===== src/rtl/bnn_infer_sequencer.sv =====
// rtl/bnn_infer_sequencer.sv - weight-load, image-launch and result-handoff sequencer for the binarized CNN datapath
module bnn_infer_sequencer #(
  parameter int C1_OUT  = 18,
  parameter int C1_IN   = 5,
  parameter int C2_OUT  = 60,
  parameter int FC_OUT  = 10,
  parameter int FC_IN   = 960,
  parameter int TIMEOUT = 4096
) (
  input  logic        clk,
  input  logic        rst_n,
  input  logic        cfg_start,
  input  logic        cfg_valid,
  output logic        cfg_ready,
  input  logic [24:0] cfg_data,
  output logic [1:0]  kernel_layer,
  output logic [1:0]  offset_layer,
  output logic [24:0] wr_kernel,
  output logic [8:0]  wr_number,
  output logic [4:0]  addr18,
  output logic [2:0]  addr5,
  output logic [3:0]  addr10,
  output logic [5:0]  addr60,
  output logic [9:0]  addr960,
  output logic        loaded,
  input  logic        img_valid,
  output logic        img_ready,
  output logic        eng_start,
  input  logic        eng_done,
  input  logic [3:0]  eng_class,
  output logic        res_valid,
  input  logic        res_ready,
  output logic [3:0]  res_class,
  output logic        timeout_err
);

  localparam int TW = (TIMEOUT > 1) ? $clog2(TIMEOUT) : 1;

  typedef enum logic [3:0] {
    ST_IDLE, ST_LD_K1, ST_LD_B1, ST_LD_K2, ST_LD_B2,
    ST_LD_FCW, ST_LD_FCM, ST_READY, ST_RUN, ST_RESULT
  } state_t;

  state_t        state_q, state_d;
  logic [5:0]    outer_q, outer_d;
  logic [9:0]    inner_q, inner_d;
  logic [TW-1:0] run_cnt_q, run_cnt_d;
  logic          cfg_ready_q, cfg_ready_d;
  logic [1:0]    kernel_layer_q, kernel_layer_d;
  logic [1:0]    offset_layer_q, offset_layer_d;
  logic [24:0]   wr_kernel_q, wr_kernel_d;
  logic [8:0]    wr_number_q, wr_number_d;
  logic [4:0]    addr18_q, addr18_d;
  logic [2:0]    addr5_q, addr5_d;
  logic [3:0]    addr10_q, addr10_d;
  logic [5:0]    addr60_q, addr60_d;
  logic [9:0]    addr960_q, addr960_d;
  logic          loaded_q, loaded_d;
  logic          img_ready_q, img_ready_d;
  logic          eng_start_q, eng_start_d;
  logic          res_valid_q, res_valid_d;
  logic [3:0]    res_class_q, res_class_d;
  logic          timeout_err_q, timeout_err_d;

  logic          accept;
  logic          start_load;
  logic [5:0]    outer_last;
  logic [9:0]    inner_last;
  state_t        phase_next;

  // Loop bounds of the current load phase; single-index phases keep inner at 0.
  always_comb begin
    outer_last = '0;
    inner_last = '0;
    phase_next = ST_IDLE;
    case (state_q)
      ST_LD_K1:  begin outer_last = 6'(C1_OUT - 1); inner_last = 10'(C1_IN - 1);  phase_next = ST_LD_B1;  end
      ST_LD_B1:  begin outer_last = 6'(C1_OUT - 1);                               phase_next = ST_LD_K2;  end
      ST_LD_K2:  begin outer_last = 6'(C2_OUT - 1); inner_last = 10'(C1_OUT - 1); phase_next = ST_LD_B2;  end
      ST_LD_B2:  begin outer_last = 6'(C2_OUT - 1);                               phase_next = ST_LD_FCW; end
      ST_LD_FCW: begin outer_last = 6'(FC_OUT - 1); inner_last = 10'(FC_IN - 1);  phase_next = ST_LD_FCM; end
      ST_LD_FCM: begin outer_last = 6'(FC_OUT - 1);                               phase_next = ST_READY;  end
      default: ;
    endcase
  end

  always_comb begin
    state_d        = state_q;
    outer_d        = outer_q;
    inner_d        = inner_q;
    run_cnt_d      = run_cnt_q;
    kernel_layer_d = 2'd0;
    offset_layer_d = 2'd0;
    wr_kernel_d    = wr_kernel_q;
    wr_number_d    = wr_number_q;
    addr18_d       = addr18_q;
    addr5_d        = addr5_q;
    addr10_d       = addr10_q;
    addr60_d       = addr60_q;
    addr960_d      = addr960_q;
    loaded_d       = loaded_q;
    eng_start_d    = 1'b0;
    res_valid_d    = res_valid_q;
    res_class_d    = res_class_q;
    timeout_err_d  = timeout_err_q;

    accept     = cfg_valid && cfg_ready_q;
    start_load = cfg_start && (state_q == ST_IDLE || state_q == ST_READY);

    if (start_load) begin
      state_d       = ST_LD_K1;
      outer_d       = '0;
      inner_d       = '0;
      run_cnt_d     = '0;
      loaded_d      = 1'b0;
      timeout_err_d = 1'b0;
    end else begin
      case (state_q)
        ST_IDLE: ;
        ST_READY: begin
          if (img_valid) begin
            eng_start_d = 1'b1;
            run_cnt_d   = '0;
            state_d     = ST_RUN;
          end
        end
        ST_RUN: begin
          if (eng_done) begin
            res_class_d = eng_class;
            res_valid_d = 1'b1;
            state_d     = ST_RESULT;
          end else if (run_cnt_q == TW'(TIMEOUT - 1)) begin
            timeout_err_d = 1'b1;
            state_d       = ST_READY;
          end else begin
            run_cnt_d = run_cnt_q + 1'b1;
          end
        end
        ST_RESULT: begin
          if (res_ready) begin
            res_valid_d = 1'b0;
            state_d     = ST_READY;
          end
        end
        default: begin
          if (accept) begin
            case (state_q)
              ST_LD_K1: begin
                kernel_layer_d = 2'd1;
                addr18_d       = outer_q[4:0];
                addr5_d        = inner_q[2:0];
                wr_kernel_d    = cfg_data;
              end
              ST_LD_B1: begin
                offset_layer_d = 2'd1;
                addr18_d       = outer_q[4:0];
                wr_number_d    = {2'b00, cfg_data[6:0]};
              end
              ST_LD_K2: begin
                kernel_layer_d = 2'd2;
                addr60_d       = outer_q;
                addr18_d       = inner_q[4:0];
                wr_kernel_d    = cfg_data;
              end
              ST_LD_B2: begin
                offset_layer_d = 2'd2;
                addr60_d       = outer_q;
                wr_number_d    = cfg_data[8:0];
              end
              ST_LD_FCW: begin
                kernel_layer_d = 2'd3;
                addr10_d       = outer_q[3:0];
                addr960_d      = inner_q;
                wr_number_d    = {8'd0, cfg_data[0]};
              end
              ST_LD_FCM: begin
                offset_layer_d = 2'd3;
                addr10_d       = outer_q[3:0];
                wr_number_d    = {1'b0, cfg_data[7:0]};
              end
              default: ;
            endcase

            // Inner index runs fastest; the phase ends on its final word.
            if (inner_q == inner_last) begin
              inner_d = '0;
              if (outer_q == outer_last) begin
                outer_d = '0;
                state_d = phase_next;
                if (phase_next == ST_READY) loaded_d = 1'b1;
              end else begin
                outer_d = outer_q + 6'd1;
              end
            end else begin
              inner_d = inner_q + 10'd1;
            end
          end
        end
      endcase
    end

    cfg_ready_d = (state_d == ST_LD_K1) || (state_d == ST_LD_B1) || (state_d == ST_LD_K2) ||
                  (state_d == ST_LD_B2) || (state_d == ST_LD_FCW) || (state_d == ST_LD_FCM);
    img_ready_d = (state_d == ST_READY);
  end

  always_ff @(posedge clk or negedge rst_n) begin
    if (!rst_n) begin
      state_q        <= ST_IDLE;
      outer_q        <= '0;
      inner_q        <= '0;
      run_cnt_q      <= '0;
      cfg_ready_q    <= 1'b0;
      kernel_layer_q <= 2'd0;
      offset_layer_q <= 2'd0;
      wr_kernel_q    <= '0;
      wr_number_q    <= '0;
      addr18_q       <= '0;
      addr5_q        <= '0;
      addr10_q       <= '0;
      addr60_q       <= '0;
      addr960_q      <= '0;
      loaded_q       <= 1'b0;
      img_ready_q    <= 1'b0;
      eng_start_q    <= 1'b0;
      res_valid_q    <= 1'b0;
      res_class_q    <= '0;
      timeout_err_q  <= 1'b0;
    end else begin
      state_q        <= state_d;
      outer_q        <= outer_d;
      inner_q        <= inner_d;
      run_cnt_q      <= run_cnt_d;
      cfg_ready_q    <= cfg_ready_d;
      kernel_layer_q <= kernel_layer_d;
      offset_layer_q <= offset_layer_d;
      wr_kernel_q    <= wr_kernel_d;
      wr_number_q    <= wr_number_d;
      addr18_q       <= addr18_d;
      addr5_q        <= addr5_d;
      addr10_q       <= addr10_d;
      addr60_q       <= addr60_d;
      addr960_q      <= addr960_d;
      loaded_q       <= loaded_d;
      img_ready_q    <= img_ready_d;
      eng_start_q    <= eng_start_d;
      res_valid_q    <= res_valid_d;
      res_class_q    <= res_class_d;
      timeout_err_q  <= timeout_err_d;
    end
  end

  assign cfg_ready    = cfg_ready_q;
  assign kernel_layer = kernel_layer_q;
  assign offset_layer = offset_layer_q;
  assign wr_kernel    = wr_kernel_q;
  assign wr_number    = wr_number_q;
  assign addr18       = addr18_q;
  assign addr5        = addr5_q;
  assign addr10       = addr10_q;
  assign addr60       = addr60_q;
  assign addr960      = addr960_q;
  assign loaded       = loaded_q;
  assign img_ready    = img_ready_q;
  assign eng_start    = eng_start_q;
  assign res_valid    = res_valid_q;
  assign res_class    = res_class_q;
  assign timeout_err  = timeout_err_q;

endmodule


===== config.mk =====
export PLATFORM = asap7
export DESIGN_NAME = bnn_infer_sequencer
export DESIGN_NICKNAME = d
export VERILOG_FILES = /design/src/rtl/bnn_infer_sequencer.sv
export SDC_FILE = /design/constraint.sdc
export NUM_CORES = 1
export LEC_CHECK = 0
export ABC_AREA = 1
export BUFFER_PORTS_ARGS = -buffer_cell BUFx4_ASAP7_75t_R
export CAP_MARGIN = 30
export CORE_ASPECT_RATIO = 1.4
export CORE_UTILIZATION = 50
export CORNER = BC
export DETAILED_ROUTE_END_ITERATION = 16
export MAX_ROUTING_LAYER = M5
export PLACE_DENSITY = 0.71
export SYNTH_ARGS = -nofsm -noshare
export SYNTH_HDL_FRONTEND = slang
export SYNTH_SLANG_ARGS = --single-unit

===== constraint.sdc =====
# times in ps, capacitances in fF
create_clock -name clk -period 710 [get_ports clk]
set_clock_uncertainty 10 [all_clocks]
set_input_delay 106.5 -clock clk [delete_from_list [all_inputs] [get_ports clk]]
set_output_delay 106.5 -clock clk [all_outputs]
set_load 5 [all_outputs]

===== asap7_excerpts/config.mk =====
# From asap7/config.mk (excerpt)
# A value set with ?= is a default, which the design's own settings replace.
export DONT_USE_CELLS          = *x1p*_ASAP7* *xp*_ASAP7*
export DONT_USE_CELLS          += SDF* ICG*
export IO_PLACER_H             ?= M4
export IO_PLACER_V             ?= M5
export MIN_ROUTING_LAYER       ?= M2
export MIN_CLK_ROUTING_LAYER   ?= M4
export MAX_ROUTING_LAYER       ?= M7

===== asap7_excerpts/tech.lef =====
# From asap7/lef/asap7_tech_1x_201209.lef (excerpt)
LAYER M2
  TYPE ROUTING ;
  DIRECTION HORIZONTAL ;
  WIDTH 0.018 ;
  PITCH 0.045 0.036 ;
END M2
LAYER M3
  TYPE ROUTING ;
  DIRECTION VERTICAL ;
  PITCH 0.036 ;
  WIDTH 0.018 ;
END M3
LAYER M4
  TYPE ROUTING ;
  DIRECTION HORIZONTAL ;
  PITCH 0.048 ;
  WIDTH 0.024 ;
END M4
LAYER M5
  TYPE ROUTING ;
  DIRECTION VERTICAL ;
  PITCH 0.048 ;
  WIDTH 0.024 ;
END M5
LAYER M6
  TYPE ROUTING ;
  DIRECTION HORIZONTAL ;
  PITCH 0.064 ;
  WIDTH 0.032 ;
END M6
LAYER M7
  TYPE ROUTING ;
  DIRECTION VERTICAL ;
  PITCH 0.064 ;
  WIDTH 0.032 ;
  TYPE ROUTING ;
  DIRECTION VERTICAL ;
END M7
# From asap7/lef/asap7sc7p5t_28_R_1x_220121a.lef (excerpt)
SITE asap7sc7p5t
  CLASS CORE ;
  SIZE 0.054 BY 0.270 ;
END asap7sc7p5t

===== asap7_excerpts/setRC.tcl =====
# From asap7/setRC.tcl (excerpt)
# Resistance in kohm and capacitance in fF, per um of wire. Final timing uses extracted values instead.
set_layer_rc -layer M2 -resistance 4.62311E-02 -capacitance 1.84542E-01
set_layer_rc -layer M3 -resistance 3.63251E-02 -capacitance 1.53955E-01
set_layer_rc -layer M4 -resistance 2.03083E-02 -capacitance 1.89434E-01
set_layer_rc -layer M5 -resistance 1.93005E-02 -capacitance 1.71593E-01
set_layer_rc -layer M6 -resistance 1.18619E-02 -capacitance 1.76146E-01
set_layer_rc -layer M7 -resistance 1.25311E-02 -capacitance 1.47030E-01
set_wire_rc -signal -resistance 3.23151E-02 -capacitance 1.73323E-01
set_wire_rc -clock -resistance 5.13971E-02 -capacitance 1.44549E-01

===== asap7_excerpts/cells.lib =====
/* An excerpt, not the whole library; the values are those that the flow read. Cells: for some kinds
   of gate, the type with the most total area after synthesis of run 1. It also covers part of the
   worst setup path after layout of run 1. Delay tables are given for some arcs of that path. Of an
   arc's conditions, only those that set its delay on the path are kept. The other tables are
   samples, cut to their first index points. All files have the units and conditions of the first.
   Everything else is left out. */
/* asap7/lib/NLDM/asap7sc7p5t_AO_RVT_FF_nldm_211120.lib.gz */
library (asap7sc7p5t_AO_RVT_FF_nldm_211120) {
  delay_model : table_lookup;
  capacitive_load_unit (1,ff);
  leakage_power_unit : "1pW";
  time_unit : "1ps";
  voltage_unit : "1V";
  input_threshold_pct_fall : 50;
  input_threshold_pct_rise : 50;
  nom_temperature : 0;
  nom_voltage : 0.77;
  output_threshold_pct_fall : 50;
  output_threshold_pct_rise : 50;
  slew_lower_threshold_pct_fall : 10;
  slew_lower_threshold_pct_rise : 10;
  slew_upper_threshold_pct_fall : 90;
  slew_upper_threshold_pct_rise : 90;
  operating_conditions (PVT_0P77V_0C) {
    process : 1;
    temperature : 0;
    voltage : 0.77;
  }
  lu_table_template (delay_template_7x7_x1) {
    variable_1 : input_net_transition;
    variable_2 : total_output_net_capacitance;
  }
  cell (AO21x2_ASAP7_75t_R) {
    area : 0.10206;
    pin (Y) {
      direction : output;
      function : "(A1 * A2) + (B)";
      max_capacitance : 92.16;
      timing () {
        related_pin : "B";
        timing_sense : positive_unate;
        timing_type : combinational;
        when : "(!A1 * A2)";
        cell_fall (delay_template_7x7_x1) {
          index_1 ("5, 10, 20, 40, 80, 160, 320");
          index_2 ("1.44, 2.88, 5.76, 11.52, 23.04, 46.08, 92.16");
          values ( \
            "18.1785, 20.662, 24.7912, 32.0245, 45.6313, 72.3767, 125.708", \
            "19.3055, 21.7976, 25.9234, 33.1678, 46.769, 73.5159, 126.852", \
            "21.5549, 24.0298, 28.1465, 35.3374, 48.9402, 75.6825, 129.015", \
            "25.3365, 27.9075, 32.0717, 39.3803, 53.0092, 79.7705, 133.095", \
            "30.9682, 33.6506, 37.9979, 45.4387, 59.1884, 86.004, 139.345", \
            "39.6962, 42.5885, 47.068, 54.7201, 68.611, 95.5175, 148.943", \
            "52.7352, 55.9266, 61.0743, 69.0658, 83.0827, 109.917, 163.409" \
          );
        }
      }
    }
    pin (A1) {
      direction : input;
      capacitance : 0.619635;
      rise_capacitance : 0.619635;
      fall_capacitance : 0.612907;
    }
    pin (A2) {
      direction : input;
      capacitance : 0.635558;
      rise_capacitance : 0.635482;
      fall_capacitance : 0.635558;
    }
    pin (B) {
      direction : input;
      capacitance : 0.635811;
      rise_capacitance : 0.628616;
      fall_capacitance : 0.635811;
    }
  }
}
/* asap7/lib/NLDM/asap7sc7p5t_INVBUF_RVT_FF_nldm_220122.lib.gz */
library (asap7sc7p5t_INVBUF_RVT_FF_nldm_211120) {
  lu_table_template (delay_template_7x7_x1) {
    variable_1 : input_net_transition;
    variable_2 : total_output_net_capacitance;
  }
  cell (INVx1_ASAP7_75t_R) {
    area : 0.04374;
    leakage_power () {
      value : 32.6162;
    }
    pin (Y) {
      direction : output;
      function : "!A";
      max_capacitance : 46.08;
    }
    pin (A) {
      direction : input;
      capacitance : 0.683716;
      rise_capacitance : 0.683678;
      fall_capacitance : 0.683716;
    }
  }
  cell (INVx3_ASAP7_75t_R) {
    area : 0.0729;
    pin (Y) {
      direction : output;
      function : "!A";
      max_capacitance : 92.16;
      timing () {
        related_pin : "A";
        timing_sense : negative_unate;
        timing_type : combinational;
        cell_fall (delay_template_7x7_x1) {
          index_1 ("5, 10, 20, 40, 80, 160, 320");
          index_2 ("1.44, 2.88, 5.76, 11.52, 23.04, 46.08, 92.16");
          values ( \
            "3.94595, 5.15738, 7.41293, 11.901, 20.8236, 38.685, 74.3975", \
            "4.88319, 6.47355, 8.99894, 13.435, 22.4194, 40.3153, 75.9561", \
            "6.05869, 8.23703, 11.5694, 16.7122, 25.6521, 43.4184, 79.0566", \
            "7.5174, 10.3766, 14.8628, 21.7159, 32.1808, 49.7489, 85.6011", \
            "9.16174, 12.9761, 18.9832, 28.1473, 41.9186, 62.8259, 98.5197", \
            "10.7417, 15.8353, 23.78, 36.1412, 54.7289, 82.2742, 124.39", \
            "11.5176, 18.3699, 29.0326, 45.4385, 70.5542, 107.662, 162.674" \
          );
        }
      }
    }
    pin (A) {
      direction : input;
      capacitance : 1.95945;
      rise_capacitance : 1.95867;
      fall_capacitance : 1.95945;
    }
  }
}
/* asap7/lib/NLDM/asap7sc7p5t_SIMPLE_RVT_FF_nldm_211120.lib.gz */
library (asap7sc7p5t_SIMPLE_RVT_FF_nldm_250407) {
  lu_table_template (delay_template_7x7) {
    variable_1 : input_net_transition;
    variable_2 : total_output_net_capacitance;
  }
  cell (NAND2x1_ASAP7_75t_R) {
    area : 0.08748;
    cell_leakage_power : 73.0228;
    leakage_power () {
      value : 73.0228;
    }
    pin (Y) {
      direction : output;
      function : "(!A) + (!B)";
      max_capacitance : 46.08;
    }
    pin (A) {
      direction : input;
      capacitance : 1.07898;
      rise_capacitance : 1.07898;
      fall_capacitance : 1.04531;
    }
    pin (B) {
      direction : input;
      capacitance : 1.08055;
      rise_capacitance : 1.07894;
      fall_capacitance : 1.08055;
    }
  }
  cell (NAND2x2_ASAP7_75t_R) {
    area : 0.1458;
    pin (Y) {
      direction : output;
      function : "(!A) + (!B)";
      max_capacitance : 92.16;
      timing () {
        related_pin : "A";
        timing_sense : negative_unate;
        timing_type : combinational;
        cell_rise (delay_template_7x7) {
          index_1 ("5, 10, 20, 40, 80, 160, 320");
          index_2 ("1.44, 2.88, 5.76, 11.52, 23.04, 46.08, 92.16");
          values ( \
            "7.70223, 9.71987, 13.6363, 21.3366, 36.6264, 67.135, 128.084", \
            "9.34862, 11.3785, 15.3199, 23.0438, 38.3531, 68.8662, 129.848", \
            "12.2252, 14.6549, 18.7669, 26.515, 41.8539, 72.3806, 133.367", \
            "16.3774, 19.5022, 24.8643, 33.517, 48.88, 79.4439, 140.475", \
            "22.4811, 26.5498, 33.5988, 44.9362, 62.9085, 93.5507, 154.657", \
            "31.7285, 37.1278, 46.3945, 61.2255, 84.9883, 121.485, 183.076", \
            "46.8582, 53.7978, 65.5195, 85.1937, 116.415, 164.683, 238.864" \
          );
        }
      }
    }
    pin (A) {
      direction : input;
      capacitance : 2.09909;
      rise_capacitance : 2.09909;
      fall_capacitance : 2.03619;
    }
    pin (B) {
      direction : input;
      capacitance : 2.22176;
      rise_capacitance : 2.21795;
      fall_capacitance : 2.22176;
    }
  }
  cell (NOR2x1_ASAP7_75t_R) {
    area : 0.08748;
    cell_leakage_power : 45.8729;
    leakage_power () {
      value : 45.8729;
    }
    pin (Y) {
      direction : output;
      function : "(!A * !B)";
      max_capacitance : 46.08;
    }
    pin (A) {
      direction : input;
      capacitance : 1.08944;
      rise_capacitance : 1.05275;
      fall_capacitance : 1.08944;
    }
    pin (B) {
      direction : input;
      capacitance : 1.10419;
      rise_capacitance : 1.10419;
      fall_capacitance : 1.10223;
    }
  }
}
/* asap7/lib/NLDM/asap7sc7p5t_SEQ_RVT_FF_nldm_220123.lib */
library (asap7sc7p5t_SEQ_RVT_FF_nldm_220123) {
  power_lut_template (passive_power_template_7x1) {
    variable_1 : input_transition_time;
  }
  cell (DFFASRHQNx1_ASAP7_75t_R) {
    area : 0.37908;
    leakage_power () {
      value : 190.671;
    }
    pin (QN) {
      direction : output;
      function : "IQN";
      max_capacitance : 46.08;
    }
    pin (CLK) {
      direction : input;
      capacitance : 0.503152;
      rise_capacitance : 0.503152;
      fall_capacitance : 0.502958;
      internal_power () {
        when : "(!D * !RESETN * !SETN * !QN)";
        rise_power (passive_power_template_7x1) {
          index_1 ("5, 10, 20");
          values ( \
            "0.3345, 0.32966, 0.324972" \
          );
        }
      }
    }
    pin (D) {
      direction : input;
      capacitance : 0.623429;
      rise_capacitance : 0.623429;
      fall_capacitance : 0.620511;
    }
    pin (RESETN) {
      direction : input;
      capacitance : 0.802909;
      rise_capacitance : 0.802909;
      fall_capacitance : 0.800303;
    }
    pin (SETN) {
      direction : input;
      capacitance : 1.16446;
      rise_capacitance : 1.16211;
      fall_capacitance : 1.16446;
    }
    ff (IQN,IQNN) {
      clear : "!SETN";
      clocked_on : "CLK";
      next_state : "!D";
      preset : "!RESETN";
    }
  }
}

-- After elaboration in Yosys (flattened, before gate mapping)
Index checks and enable logic that the tools add are counted.
- register bits: 108
- output and inout bits: 76
- logic and storage cells: 142
- $add $sub $neg: 3
- equal/unequal tests: 27
- muxes and demuxes: 52
- bitwise gates (word level): 2
- reduce and logical (&&, ||, !) cells: 38
- operators with widths (kind ; number):
    2-to-1 mux 12 bit ; 4
    2-to-1 mux 10 bit ; 4
    == test 4 x 3 -> 1 bit, second input constant ; 9
    one-hot mux 9 bit (4 select lines) ; 1
    AND reduction 4 bit ; 9
    2-to-1 mux 4 bit ; 8
    2-to-1 mux 6 bit ; 5
    one-hot mux 10 bit (3 select lines) ; 1
    one-hot mux 12 bit (2 select lines) ; 1
    one-hot mux 3 bit (6 select lines) ; 1
    one-hot mux 6 bit (3 select lines) ; 1
    == test 4 x 2 -> 1 bit, second input constant ; 4
    one-hot mux 4 bit (4 select lines) ; 1
    nonzero test 2 bit ; 8
    2-to-1 mux 1 bit ; 15
    adder 12 x 1 -> 12 bit, second input constant ; 1
    == test 12 bit, second input constant ; 1
    2-to-1 mux 2 bit ; 6
    one-hot mux 2 bit (3 select lines) ; 2
    adder 10 x 1 -> 10 bit, second input constant ; 1
    == test 10 bit ; 1
    one-hot mux 5 bit (2 select lines) ; 1
    != test 3 bit, second input constant ; 3
    AND reduction 3 bit ; 3
    17 further kinds ; 31

-- Depth between registers and ports, before layout
Gate-level depths: netlist of run 1.
- depth after elaboration: 15
- mapped depth: 15

-- Worst setup path before layout of run 1
Ideal clock, no wire load.
- kind: input port to flip-flop
- from: input cfg_valid
- to: register cfg_ready_q, in the netlist cfg_ready
- library setup time: 14.9 ps
- arrival: 262.7 ps
- data required time: 685.1 ps
- path slack: 422.5 ps
- stages on the path: 10
- buffers on the path: 0
- path through: INVx1 -> NOR2x1 -> INVx1 -> NOR3x1 -> NAND2x2 -> OA21x2 -> AOI21x1 -> INVx3 -> NOR2x2 -> NOR2x2
- longest elaborated chain between the ends: 10
- RTL lines (element ; line ; text):
    start, declared ; 13 ; input logic cfg_valid,
    logical AND 1 bit (*) ; 107 ; accept = cfg_valid && cfg_ready_q;
    2-to-1 mux 4 bit (*) ; 146 ; if (accept) begin
    one-hot mux 4 bit (4 select lines) (*) ; 118 ; case (state_q)
    2-to-1 mux 4 bit (*) ; 110 ; if (start_load) begin
    via state_d[0] ; 44 ; state_t state_q, state_d;
    == test 4 x 1 -> 1 bit or == test 4 x 2 -> 1 bit (tied branches) ; 202 ; cfg_ready_d = (state_d == ST_LD_K1) || (state_d == ST_LD_B1) || (state_d == ST_LD_K2) ||
    logical OR 1 bit (3 in series) ; 202 ;
    logical OR 1 bit ; 203 ; (state_d == ST_LD_B2) || (state_d == ST_LD_FCW) || (state_d == ST_LD_FCM);
    logical OR 1 bit (*) ; 203 ;
    via cfg_ready_d ; 48 ; logic cfg_ready_q, cfg_ready_d;
    end signal, assigned ; 234 ; cfg_ready_q <= cfg_ready_d;
    end, declared ; 48 ;
Mark *: on every way through the listed nets, which the timed path passes. The rest lies on a longest branch.
A chain may end at the register's enable or synchronous reset.

-- Worst setup path after layout of run 1
- from: register state_q[1]
- to: register outer_q[1]
- longest elaborated chain between the ends: 9
- RTL lines (element ; line ; text):
    start, declared ; 44 ;
    start signal, assigned ; 230 ; state_q <= state_d;
    == test 4 x 1 -> 1 bit, or another cell as far along ; 76 ; case (state_q)
    OR reduction 2 bit (no line) ; -- ;
    one-hot mux 6 bit (3 select lines) ; 76 ;
    == test 6 bit ; 187 ; if (outer_q == outer_last) begin
    2-to-1 mux 6 bit ; 187 ;
    2-to-1 mux 6 bit ; 185 ; if (inner_q == inner_last) begin
    2-to-1 mux 6 bit ; 146 ;
    2-to-1 mux 6 bit ; 118 ;
    2-to-1 mux 6 bit ; 110 ;
    end signal, assigned ; 231 ; outer_q <= outer_d;
    end, declared ; 45 ; logic [5:0] outer_q, outer_d;
Parallel ways exist; a longest one is shown, timed or not. The select of a mux whose other input is x is not followed.

-- Use of the excerpt's cells after synthesis of run 1
- cells by type (library cell ; number ; area (sq um)):
    DFFASRHQNx1 ; 108 ; 40.941
    NAND2x1 ; 76 ; 6.648
    INVx1 ; 122 ; 5.336
    NOR2x1 ; 61 ; 5.336
    NAND2x2 ; 12 ; 1.750
    INVx3 ; 2 ; 0.146
    AO21x2 ; 1 ; 0.102
    other types (27) ; 255 ; 26.229
    all cells ; 637 ; 86.489

-- Slew, load and delay along the final worst setup path of run 1
With extracted wires. A load is pins plus wire; the timer also models wire resistance, so a delay can differ from the table's value at that load.
- kind: flip-flop to flip-flop
- launch clock arrival: 50.9 ps
- arc by arc (library cell ; arc ; edge in and out ; wire delay to the input (ps) ; slew at the input (ps) ; load capacitance (fF) ; cell delay (ps)):
    DFFASRHQNx1 ; CLK -> QN ; rise -> rise ; 0.0 ; 24.4 ; 11.44 ; 76.8
    INVx3 ; A -> Y ; rise -> fall ; 1.4 ; 78.4 ; 5.68 ; 18.4
    NAND2x2 ; A -> Y ; fall -> rise ; 0.5 ; 25.4 ; 4.63 ; 18.5
    NOR2x2 ; B -> Y ; rise -> fall ; 0.3 ; 22.5 ; 2.71 ; 11.5
    AO21x2 ; B -> Y ; fall -> fall ; 0.1 ; 17.6 ; 3.44 ; 24.2
    AND2x4 ; A -> Y ; fall -> fall ; 0.2 ; 13.4 ; 9.65 ; 21.7
    AO21x1 ; B -> Y ; fall -> fall ; 0.5 ; 16.3 ; 8.41 ; 35.9
    INVx1 ; A -> Y ; fall -> rise ; 1.1 ; 47.1 ; 2.13 ; 19.3
    NOR2x2 ; A -> Y ; rise -> fall ; 0.2 ; 24.3 ; 7.14 ; 19.4
    INVx2 ; A -> Y ; fall -> rise ; 0.4 ; 25.5 ; 5.22 ; 16.0
    NOR2x1 ; B -> Y ; rise -> fall ; 0.3 ; 22.0 ; 4.22 ; 19.0
    INVx2 ; A -> Y ; fall -> rise ; 0.7 ; 27.3 ; 2.80 ; 12.3
    AND3x1 ; C -> Y ; rise -> rise ; 0.2 ; 15.1 ; 0.81 ; 18.7
- arrival: 368.6 ps
- data required time: 737.3 ps
- path slack: 368.7 ps

==> metrics.txt, run 1 <==
path category of the worst min-delay check register to register; Std-Cell Core Area between 150 and 200 sq um; cell with the largest stage delay on the worst path DFFASRHQNx1; M3 Routed Length around 900 um; Iter 0 DRT Violations 82; Synth Register Bits ~110; Overflow after GRT 0; share of the core filled with cells 0.6217; # IOs 112; gpl congestion between 0.6 and 0.7; cell family with the largest share of critical-path delay simple AND/OR/NAND/NOR gates; maximum buffer depth of the clock tree 2; Rows 57; power per unit of standard cell area 11,230 mW/mm^2; number of fill cells in the layout around 930; Post-Route WL ~1700 um; Root Buffer Master BUFx4; Buffers & Inverters on Critical Path 4; Post-Syn Instances approximately 640; final worst path period need around 340 ps; Max Clk Rate 2930 MHz; vertical extent of the die about 18 um; vias post-DR a little under 6,000; proportion of layout cells with a drive suffix above 1 0.2650; setup TNS after final layout 0 ps; async set-reset flop share out of synthesis 1.000; peak ir drop on the vdd network about 4.6 mV; Wirelength per Cell between 1.5 and 2 um; Hold-fix buffers, CTS 0; placed cell areas 103.9 sq um; Critical Path, Cell by Cell INVx3, NAND2x2, NOR2x2, AO21x2, AND2x4, AO21x1, INVx1, NOR2x2, INVx2, NOR2x1, INVx2, AND3x1; Post-DRT Antenna Nets 0; layout-stage area growth over the synthesis result 22.45%; cts bufs inserted 9; number of clock sinks roughly 110; CP endpoint kind register; initial cell density of the core 0.5077; overall fraction of global-route tracks in use 0.1200; fin area between 100 and 150 sq um; number of warnings reported in the yosys synthesis log 1; CP Data Required Time between 700 and 800 ps; CTS clock-pin slew for the worst setup and hold paths 24 ps; unrepaired setup endpoints after global routing false; M4 wirelength from detailed routing approximately 110 um; post-cts gate resize count 0; Tightest Pin Transition about 280 ps; drt pass-1 iters 2; # Post-CTS Setup Buffers 0; number of slew-limit violations in the final report 0; biggest fanout along the worst timing path 11; synthesized area per cell roughly 0.14 sq um; count of endpoints failing hold in the final timing report 0; CTS tree built; post-detailed-placement half-perimeter wirelength roughly 1300 um; Skew-Pair Late Insertion Delay around 52 ps; Main synth FF type DFFASRHQNx1; result of the run completed; startpoint class of the critical path register; DRC 0; critical path type register to register; leakage power figure approximately 53 nW; routed vias/inst between 6 and 7; WL M2 roughly 630 um; mapped cell area 86.49 sq um; count of H-tree levels built during CTS 3; share of the clock period used by the worst path 0.4808; pin count of the biggest net entering global routing about 110; maximum capacitance violations 0; via count of the first global-routing pass 5,551; wire length of the first global-routing pass between 2000 and 3000 um; Cell variety after synth 34; PortBufs roughly 110; sequential area share after synthesis 0.4734; die outline area ~230 sq um; arrival time reported for the critical path endpoint 369 ps; Diodes inserted 0; relative max-transition margin 0.1137; number of setup violations in the final report 0; die boundary width 13.12 um; worst stage delay on the critical path ~77 ps; fin nets a little under 900
metal layers:
layer,share of wire,global-route usage,vias to the layer above
M1,-,-,2274
M2,0.37,0.1934,3234
M3,0.54,0.2048,300
M4,0.062,0.02282,60
M5,0.032,0.02606,0
M6,0,-,0
M7,0,-,-
state kept, by name, summed over array words and instances, names as in the netlist, 2 cells and up:
name and count:
outer_q 6, inner_q 10, addr10 4, res_class 4, addr5 3, addr960 10
offset_layer 2, run_cnt_q 12, state_q 4, wr_kernel 25, addr60 6, wr_number 9
addr18 5, kernel_layer 2
power by group:
| part | internal [mW] | leakage (nW) | switching, mW |
|---|---|---|---|
| Sequential | 0.313 | 12.0 | 0.0796 |
| Combinational | 0.281 | 39.4 | 0.395 |
| Clock | 0.0389 | 1.17 | 0.0821 |
stage by stage:
| step | instances | hold slack [ps] | setup WS, ps | total power [mW] |
|---|---|---|---|---|
| after CTS | 963 | 28.96 | 371.9 | 1.193 |
| after floorplan | 744 | 27.16 | 422.5 | 0.9267 |
| final | 963 | 28.78 | 368.7 | 1.189 |
| after detailed placement | 947 | 28.77 | 377.5 | 1.075 |
| after global placement | 947 | 28.67 | 378.8 | 1.068 |
| after global routing | 963 | 29.98 | 359.5 | 1.228 |
layout make-up:
class,count,area [sq um],area share
clock buffer,10,0.9914,0.009361
clock inverter,6,0.9914,0.009361
inverter,131,5.992,0.05658
multi-input combinational,374,37.53,0.3544
sequential,108,40.94,0.3866
tap,114,3.324,0.03139
tie,108,4.724,0.04460
timing repair buffer,112,11.42,0.1078
cells by family after synthesis:
logic type                count (synthesis)  synth area share
AOI/OAI and AO/OA                       130            0.1571
xor gates and xnor gates                  1          0.001854
buffers and inverters                   154           0.09221
DFF                                     108            0.4734
other                                     1         0.0005057
and+or+nand+nor                         243            0.2749
synth_stat cells (6+ instances only):
master,n,area share
AND2x2,20,0.020
AND3x1,38,0.038
AO21x1,51,0.052
AO22x1,6,0.0091
AOI211x1,6,0.012
AOI21x1,14,0.019
BUFx2,18,0.015
DFFASRHQNx1,108,0.47
INVx1,122,0.062
NAND2x1,76,0.077
NAND2x2,12,0.020
NOR2x1,61,0.062
NOR2x2,11,0.019
NOR3x1,6,0.011
OA21x2,37,0.044
OAI21x1,14,0.019
placed cells by master, fill, tap and decap left out, types with 2 or more instances in the layout:
cell type,synthesis,routed
NAND2x2,12,12
AO21x1,51,51
NOR3x1,6,6
AND3x1,38,38
INVx2,4,4
AOI21x1,14,14
AOI211x1,6,6
INVx1,122,122
INVx3,2,4
NAND2x1,76,76
TIEHIx1,1,108
BUFx4,0,120
AND4x1,2,2
OR3x1,2,2
AO22x1,6,6
AND2x2,20,20
OAI21x1,14,14
NOR2x1,61,61
NOR2x2,11,11
NAND3x1,4,4
INVx4,2,4
OR2x2,3,3
DFFASRHQNx1,108,108
AND5x1,2,2
AND2x4,2,2
OA21x2,37,37
OR4x1,3,3
worst paths after layout:
kind	startpoint	endpoint	slack, ps	cells past startpoint
worst max-delay path	state_q[1]	outer_q[1]	369	12
worst min-delay path	res_valid	res_valid	29	1
worst max register to register	state_q[1]	outer_q[1]	369	12
worst min register to register	res_valid	res_valid	29	1
max in group asynchronous	rst_n	run_cnt_q[6]	539	1
min in group asynchronous	rst_n	wr_number[4]	62	1
Power figures use the tool's default switching activity.
==> run 2, diff against run 1 <==
--- a/config.mk
+++ b/config.mk
@@ -5,7 +5,7 @@
 export SDC_FILE = /design/constraint.sdc
 export NUM_CORES = 1
 export LEC_CHECK = 0
-export ABC_AREA = 1
+export ABC_AREA = 0
 export BUFFER_PORTS_ARGS = -buffer_cell BUFx4_ASAP7_75t_R
 export CAP_MARGIN = 30
 export CORE_ASPECT_RATIO = 1.4
@@ -13,7 +13,7 @@
 export CORNER = BC
 export DETAILED_ROUTE_END_ITERATION = 16
 export MAX_ROUTING_LAYER = M5
-export PLACE_DENSITY = 0.71
+export PLACE_DENSITY = 0.74
 export SYNTH_ARGS = -nofsm -noshare
 export SYNTH_HDL_FRONTEND = slang
 export SYNTH_SLANG_ARGS = --single-unit
==> constraint.sdc (replaced) <==
# times in ps, capacitances in fF
create_clock -name clk -period 280 [get_ports clk]
set_clock_uncertainty 10 [all_clocks]
set_input_delay 42 -clock clk [delete_from_list [all_inputs] [get_ports clk]]
set_output_delay 42 -clock clk [all_outputs]
set_load 5 [all_outputs]
==> run 2 against run 1 <==
The run now ends with setup timing unresolved. Worst setup slack got worse by 380 ps. Core utilization increased by 6.2 points. Combinational power rose by 140%. Register-to-register slack lost 380 ps. Die area decreased by 1.4%. First-iteration DRC count grew 38%. Total power up 140%. Sequential cell count unchanged. Critical path depth decreased by 3. Critical endpoint is now outer_q[4]. Highest routed layer unchanged.
==> metrics.txt, run 2 <==
post-detailed-placement half-perimeter wirelength 1410 um (+5.8%); number of fill cells in the layout 849 (-8.5%); setup TNS after final layout -89.43 ps (-89.43 ps); die boundary width 13.03 um (-0.66%); mapped cell area 85.13 sq um (-1.6%); number of setup violations in the final report 9 (+9); fin nets 935 (+6.3%); die outline area 227.2 sq um (-1.4%); final worst path period need 295.1 ps (-46.28 ps); share of the core filled with cells 0.6834 (+0.06176); path category of the worst min-delay check input pin to register; layout-stage area growth over the synthesis result 33.05%; Post-Syn Instances 601 (-5.7%); Rows 56 (-1.8%); share of the clock period used by the worst path 1.054 (+0.5730); count of endpoints failing hold in the final timing report 0 (unchanged); number of slew-limit violations in the final report 0 (unchanged); Root Buffer Master BUFx4; number of warnings reported in the yosys synthesis log 1 (unchanged); maximum capacitance violations 0 (unchanged); startpoint class of the critical path register; M3 Routed Length 1007 um (+8.7%); CTS clock-pin slew for the worst setup and hold paths 25 ps (about the same); biggest fanout along the worst timing path 12 (+1); Std-Cell Core Area 165.7 sq um (-2.7%); Diodes inserted 0 (unchanged); cell types with the highest counts after synthesis DFFASRHQNx1, INVx1, AO21x1, NAND2x1, BUFx2; WL M2 647 um (+2.2%); CP Data Required Time 309 ps (-429 ps); vertical extent of the die 17.44 um (-0.69%); violations in the final reports setup timing; vias post-DR 6,472 (+10%); initial cell density of the core 0.5136 (+0.005976); leakage power figure 62.88 nW (+20%); drt pass-1 iters 4 (+2); wire length of the first global-routing pass 2977 um (+8.1%); hold_ws 7.006 ps (-21.77 ps); peak ir drop on the vdd network 11.92 mV (+160%); largest area contributor in the synthesized netlist DFFASRHQNx1; CTS tree built; Tightest Pin Transition 170.1 ps (-113.5 ps); proportion of layout cells with a drive suffix above 1 0.3971 (+0.1321); Main synth FF type DFFASRHQNx1; count of H-tree levels built during CTS 3 (unchanged); gpl congestion 0.6413 (-0.68%); sequential area share after synthesis 0.4809 (+0.007539); Hold Path Stages 3 (+2); top area cells in the synthesized netlist DFFASRHQNx1, AO21x1, INVx1, OA21x2, NAND2x1; Post-DRT Antenna Nets 0 (unchanged); critical path type register to register; arrival time reported for the critical path endpoint 324 ps (-45 ps); final worst setup slack -15.06 ps (-383.7 ps); relative max-transition margin 0.4684 (+0.3547); Synth Register Bits 108 (unchanged); unrepaired setup endpoints after global routing true; # IOs 112 (unchanged); Worst Reg-to-Reg Cells 9 (-3); Max Clk Rate 3389 MHz (+16%); result of the run complete, but fails checks; most common library cell in the layout ignoring fill and taps BUFx4; DRC 0 (unchanged); PortBufs 111 (unchanged); Post-Route WL 1863 um (+8.2%); number of clock sinks 108 (unchanged); Skew-Pair Late Insertion Delay 51 ps (about the same); placed cell areas 107.6 sq um (+3.5%); Overflow after GRT 0 (unchanged); top-count cell post-synth DFFASRHQNx1; overall fraction of global-route tracks in use 0.1309 (+0.01085); async set-reset flop share out of synthesis 1.000 (unchanged); area share of the largest cell type after synthesis 0.4809 (+0.007539); number of flip-flops in the largest register 25 (unchanged); routed vias/inst 6.370 (+4.5%); CP endpoint kind register; power per unit of standard cell area 25,200 mW/mm^2 (+120%); maximum buffer depth of the clock tree 2 (unchanged); M4 wirelength from detailed routing 154 um (+45%); via count of the first global-routing pass 6,123 (+10%); cts bufs inserted 9 (unchanged); pin count of the biggest net entering global routing 75 (-31%); Setup Slack @ Placement -12.69 ps (-390.2 ps); fin area 113.3 sq um (+7.0%); Iter 0 DRT Violations 113 (+38%); Wirelength per Cell 1.834 um (+2.5%); synthesized area per cell 0.1417 sq um (+4.3%); most frequent cells in the layout BUFx4, DFFASRHQNx1, TIEHIx1; Cell variety after synth 41 (+21%)
run 2: cell types whose count changed in the layout (fill, tap and decap cells not counted), moves of 11 or more:
cell     change
NAND2x2     -11
NAND2x1     -39
NOR2x1      -27
OR3x1       +18
BUFx2       +30
BUFx3       +69
INVx1       -32
AND2x2      +14
XOR2x2      +15
run 2: final cells by class:
type	count	area, sq um	area share
Clock buffer	10	1.152	0.01017
Sequential cell	108	40.94	0.3614
Timing Repair Buffer	222	21.14	0.1866
Multi-Input combinational cell	355	36.70	0.3240
Tie cell	108	4.724	0.04170
Tap cell	112	3.266	0.02883
Clock inverter	6	1.064	0.009396
Inverter	95	4.287	0.03784
run 2: worst max-delay path: stages, from the launching register on:
cell and delay, ps:
DFFASRHQNx1 45, BUFx6f 20, INVx6 6, OR4x2 32, OR4x1 30, AO221x2 31, OA21x2 22, OR5x1 41
XOR2x2 28, AND2x2 14
run 2: what timing repair did:
item                       CTS  global route
gates resized for setup      3             5
hold buffers                31             0
setup buffers               10             1
pin swaps                    5             3
hold endpoints to repair    32             0
setup endpoints to repair   11            16
run 2: logic make-up (layout without fill, tap and decap cells):
kind of cell              count (synthesis)  count (layout)  share of synthesized area
other                                     1             108                  0.0005138
xor gates and xnor gates                 23              23                    0.04333
AOI/OAI and AO/OA                       135             135                     0.1743
and+or+nand+nor                         197             197                     0.2117
DFF                                     108             108                     0.4809
buffers and inverters                   137             333                    0.08923
run 2: path summary, 6_finish.rpt:
| kind | slack (ps) | from | endpoint |
|---|---|---|---|
| max | -15 | state_q[1] | outer_q[4] |
| min | 7 | cfg_start | eng_start |
| max reg2reg | -15 | state_q[1] | outer_q[4] |
| min reg2reg | 30 | addr5[1] | addr5[1] |
| max in group asynchronous | 188 | rst_n | outer_q[1] |
| min in group asynchronous | 7 | rst_n | addr960[1] |
run 2: metrics by stage:
stage,power [mW],std cells
6_report,2.854,1016
5_1_grt,2.941,1016
4_1_cts,2.854,1015
3_5_place_dp,2.494,958
3_3_place_gp,2.474,958
2_1_floorplan,2.020,708
run 2: power by group:
part           switching (mW)  leakage (nW)  internal [mW]  total (mW)
Sequential              0.134          12.0          0.756       0.891
Combinational           0.820          49.4          0.806        1.63
Clock                   0.216          1.43          0.122       0.337
Total                    1.17          62.9           1.68        2.85
run 2: per-layer routing:
layer  share of wire  track usage  up-vias
M7                 0            -        -
M6                 0            -        0
M5             0.028      0.02453        0
M4             0.083      0.02017       66
M3              0.54       0.2239      397
M2              0.35       0.2180     3554
M1                 -            -     2455
==> run 3, diff against run 2 <==
--- a/config.mk
+++ b/config.mk
@@ -8,12 +8,15 @@
 export ABC_AREA = 0
 export BUFFER_PORTS_ARGS = -buffer_cell BUFx4_ASAP7_75t_R
 export CAP_MARGIN = 30
+export CELL_PAD_IN_SITES_DETAIL_PLACEMENT = 0
+export CELL_PAD_IN_SITES_GLOBAL_PLACEMENT = 1
 export CORE_ASPECT_RATIO = 1.4
-export CORE_UTILIZATION = 50
+export CORE_UTILIZATION = 41
 export CORNER = BC
+export CTS_CLUSTER_SIZE = 12
 export DETAILED_ROUTE_END_ITERATION = 16
 export MAX_ROUTING_LAYER = M5
-export PLACE_DENSITY = 0.74
+export PLACE_DENSITY = 0.76
 export SYNTH_ARGS = -nofsm -noshare
 export SYNTH_HDL_FRONTEND = slang
 export SYNTH_SLANG_ARGS = --single-unit
==> run 3 against run 2 <==
The run still ends with setup timing unresolved. Clock-buffer cell count is 1 higher. Sequential cell count unchanged. Routed wire length is 3.8% higher. Worst setup slack got worse by 4.1 ps. Cell count grew 2.6%. Register-to-register slack lost 4 ps. Sequential share of layout area is 0.64 points lower. Clock power is 3% lower. Critical path type unchanged. Largest power group unchanged.
==> metrics.txt, run 3 (synthesized netlist as in run 2, its figures left out) <==
internal power 1.693 mW (+0.53%); number of fill cells in the layout 1,061 (+25%); Root Buffer Master BUFx4; share of the clock period used by the worst path 1.069 (+0.01473); total power 2.859 mW (+0.18%); endpoint of the most critical register-to-register path cfg_ready; pin count of the biggest net entering global routing 57 (-24%); Std-Cell Core Area 203.4 sq um (+23%); initial cell density of the core 0.4186 (-0.09507); CTS clock-pin slew for the worst setup and hold paths 25 ps (about the same); CP Data Required Time 308 ps (about the same); worst flop-to-flop path startpoint state_q[1]; most frequent cells in the layout BUFx4, DFFASRHQNx1, TIEHIx1; Wirelength per Cell 1.855 um (+1.2%); relative max-transition margin 0.5493 (+0.08083); CP endpoint kind register; Top cell by count, worst path OR5x1; die outline area 270.1 sq um (+19%); routed vias/inst 6.179 (-3.0%); fin nets 949 (+1.5%); cts bufs inserted 9 (unchanged); fin area 115.3 sq um (+1.8%); path category of the worst min-delay check input pin to register; Overflow after GRT 0 (unchanged); Max Clk Rate 3342 MHz (-1.4%); biggest fanout along the worst timing path 6 (-6); vertical extent of the die 19.05 um (+9.2%); number of setup violations in the final report 10 (+1); final worst setup slack -19.19 ps (-4.124 ps); critical path type register to register; vias post-DR 6,438 (-0.53%); die boundary width 14.18 um (+8.8%); Reg power frac 0.309 (-0.003); startpoint of the most critical setup path state_q[1]; violations in the final reports setup timing; number of flip-flops in the largest register 25 (unchanged); HP Start cfg_start; gpl congestion 0.6471 (+0.90%); share of the core filled with cells 0.5670 (-0.1165); leakage power figure 65.53 nW (+4.2%); via count of the first global-routing pass 6,123 (unchanged); combinational fraction of design power 0.577 (+0.007); flop-to-flop setup slack -19 ps (-4 ps); power per unit of standard cell area 24,800 mW/mm^2 (-1.6%); drt pass-1 iters 4 (unchanged); count of H-tree levels built during CTS 3 (unchanged); Tightest Pin Transition 144.2 ps (-25.86 ps); wire length of the first global-routing pass 3059 um (+2.8%); placed cell areas 108.6 sq um (+1.0%); part of the power in the clock network 0.114 (-0.004); # IOs 112 (unchanged); count of endpoints failing hold in the final timing report 0 (unchanged); most common library cell in the layout ignoring fill and taps BUFx4; Iter 0 DRT Violations 179 (+58%); switching share of total power 0.4079 (-0.002058); result of the run complete, but fails checks; Hold Path Stages 4 (+1); cell family with the largest share of critical-path delay simple AND/OR/NAND/NOR gates; Worst Reg-to-Reg Cells 10 (+1); Critical Path, Cell by Cell BUFx6f, BUFx12f, OAI21x1, AND3x2, XNOR2x2, OR5x1, OR5x1, AO31x2, OA211x2, AOI221x1; peak ir drop on the vdd network 8.398 mV (-30%); CTS tree built; startpoint class of the critical path register; layout-stage area growth over the synthesis result 35.45%; DRC 0 (unchanged); unrepaired setup endpoints after global routing true; number of clock sinks 108 (unchanged); Skew-Pair Late Insertion Delay 53 ps (+2 ps); Diodes inserted 0 (unchanged); final worst path period need 299.2 ps (+4.124 ps); Rows 62 (+11%); hold_ws 6.016 ps (-0.9898 ps); number of slew-limit violations in the final report 0 (unchanged); Post-DRT Antenna Nets 0 (unchanged); maximum buffer depth of the clock tree 2 (unchanged); proportion of layout cells with a drive suffix above 1 0.4074 (+0.01028); PortBufs 111 (unchanged); arrival time reported for the critical path endpoint 327 ps (+4 ps); cell with the largest stage delay on the worst path DFFASRHQNx1; worst stage delay on the critical path 47 ps (+2 ps); Hold EP timeout_err; Buffers & Inverters on Critical Path 2 (unchanged); Post-Route WL 1933 um (+3.8%); post-detailed-placement half-perimeter wirelength 1477 um (+4.7%); NetSw 1.166 mW (-0.32%); overall fraction of global-route tracks in use 0.1150 (-0.01581); maximum capacitance violations 0 (unchanged)
run 3: changes by cell type in the layout (fill, tap and decap cells not counted), moves of 2 or more:
cell	delta
BUFx2	+2
BUFx3	+9
BUFx6f	+4
INVx2	-2
INVx3	+2
INVx5	-2
run 3: what timing repair did:
item,in CTS,in global routing
endpoints found under the setup margin,12,23
hold buffers,31,1
pin swaps,10,11
cloned,1,0
gates resized for setup,9,12
setup buffers,8,6
hold endpoints to repair,39,1
run 3: worst max-delay path by stage:
stage	endpoint	depth (start not counted)
2_1_floorplan	outer_q[4]	9
3_3_place_gp	cfg_ready	9
3_5_place_dp	cfg_ready	9
4_1_cts	cfg_ready	10
5_1_grt	cfg_ready	10
6_report	cfg_ready	10
run 3: final cells by class:
class	instances	area, sq um	share of cell area
tap	124	3.616	0.03136
inverter	95	4.287	0.03717
sequential	108	40.94	0.3550
multi-input combinational	355	36.89	0.3199
clock buffer	11	1.225	0.01062
clock inverter	5	0.9040	0.007839
timing repair buffer	236	22.73	0.1971
tie	108	4.724	0.04097
run 3: worst reg2reg max path: stages, from the launching register on:
cell and delay, ps:
DFFASRHQNx1 47, BUFx6f 20, BUFx12f 17, OAI21x1 10
AND3x2 23, XNOR2x2 25, OR5x1 44, OR5x1 35
AO31x2 18, OA211x2 27, AOI221x1 11
run 3: routing by layer:
metal	wire length, um	vias to the layer above	part of all wire	track usage
M7	0	-	0	-
M6	0	0	0	-
M5	61	0	0.032	0.02780
M4	142	64	0.073	0.02128
M3	1055	319	0.55	0.1961
M2	673	3572	0.35	0.1820
M1	-	2483	-	-
run 3: power by group through the flow:
stage	Combinational [mW]	Sequential [mW]	Clock [mW]
final	1.65	0.883	0.326
after global routing	1.71	0.895	0.348
after CTS	1.63	0.885	0.331
after detailed placement	1.62	0.901	0
after global placement	1.60	0.899	0
after floorplan	1.15	0.871	0
run 3: metrics by stage:
step / instances / setup TNS (ps) / worst slack (ps)
detailed placement: 979 / -61.35 / -14.92
finish: 1042 / -102.2 / -19.19
global route: 1042 / -157.7 / -22.94
floorplan: 708 / -61.15 / -17.23
global placement: 979 / -36.27 / -12.14
CTS: 1035 / -80.05 / -15.05
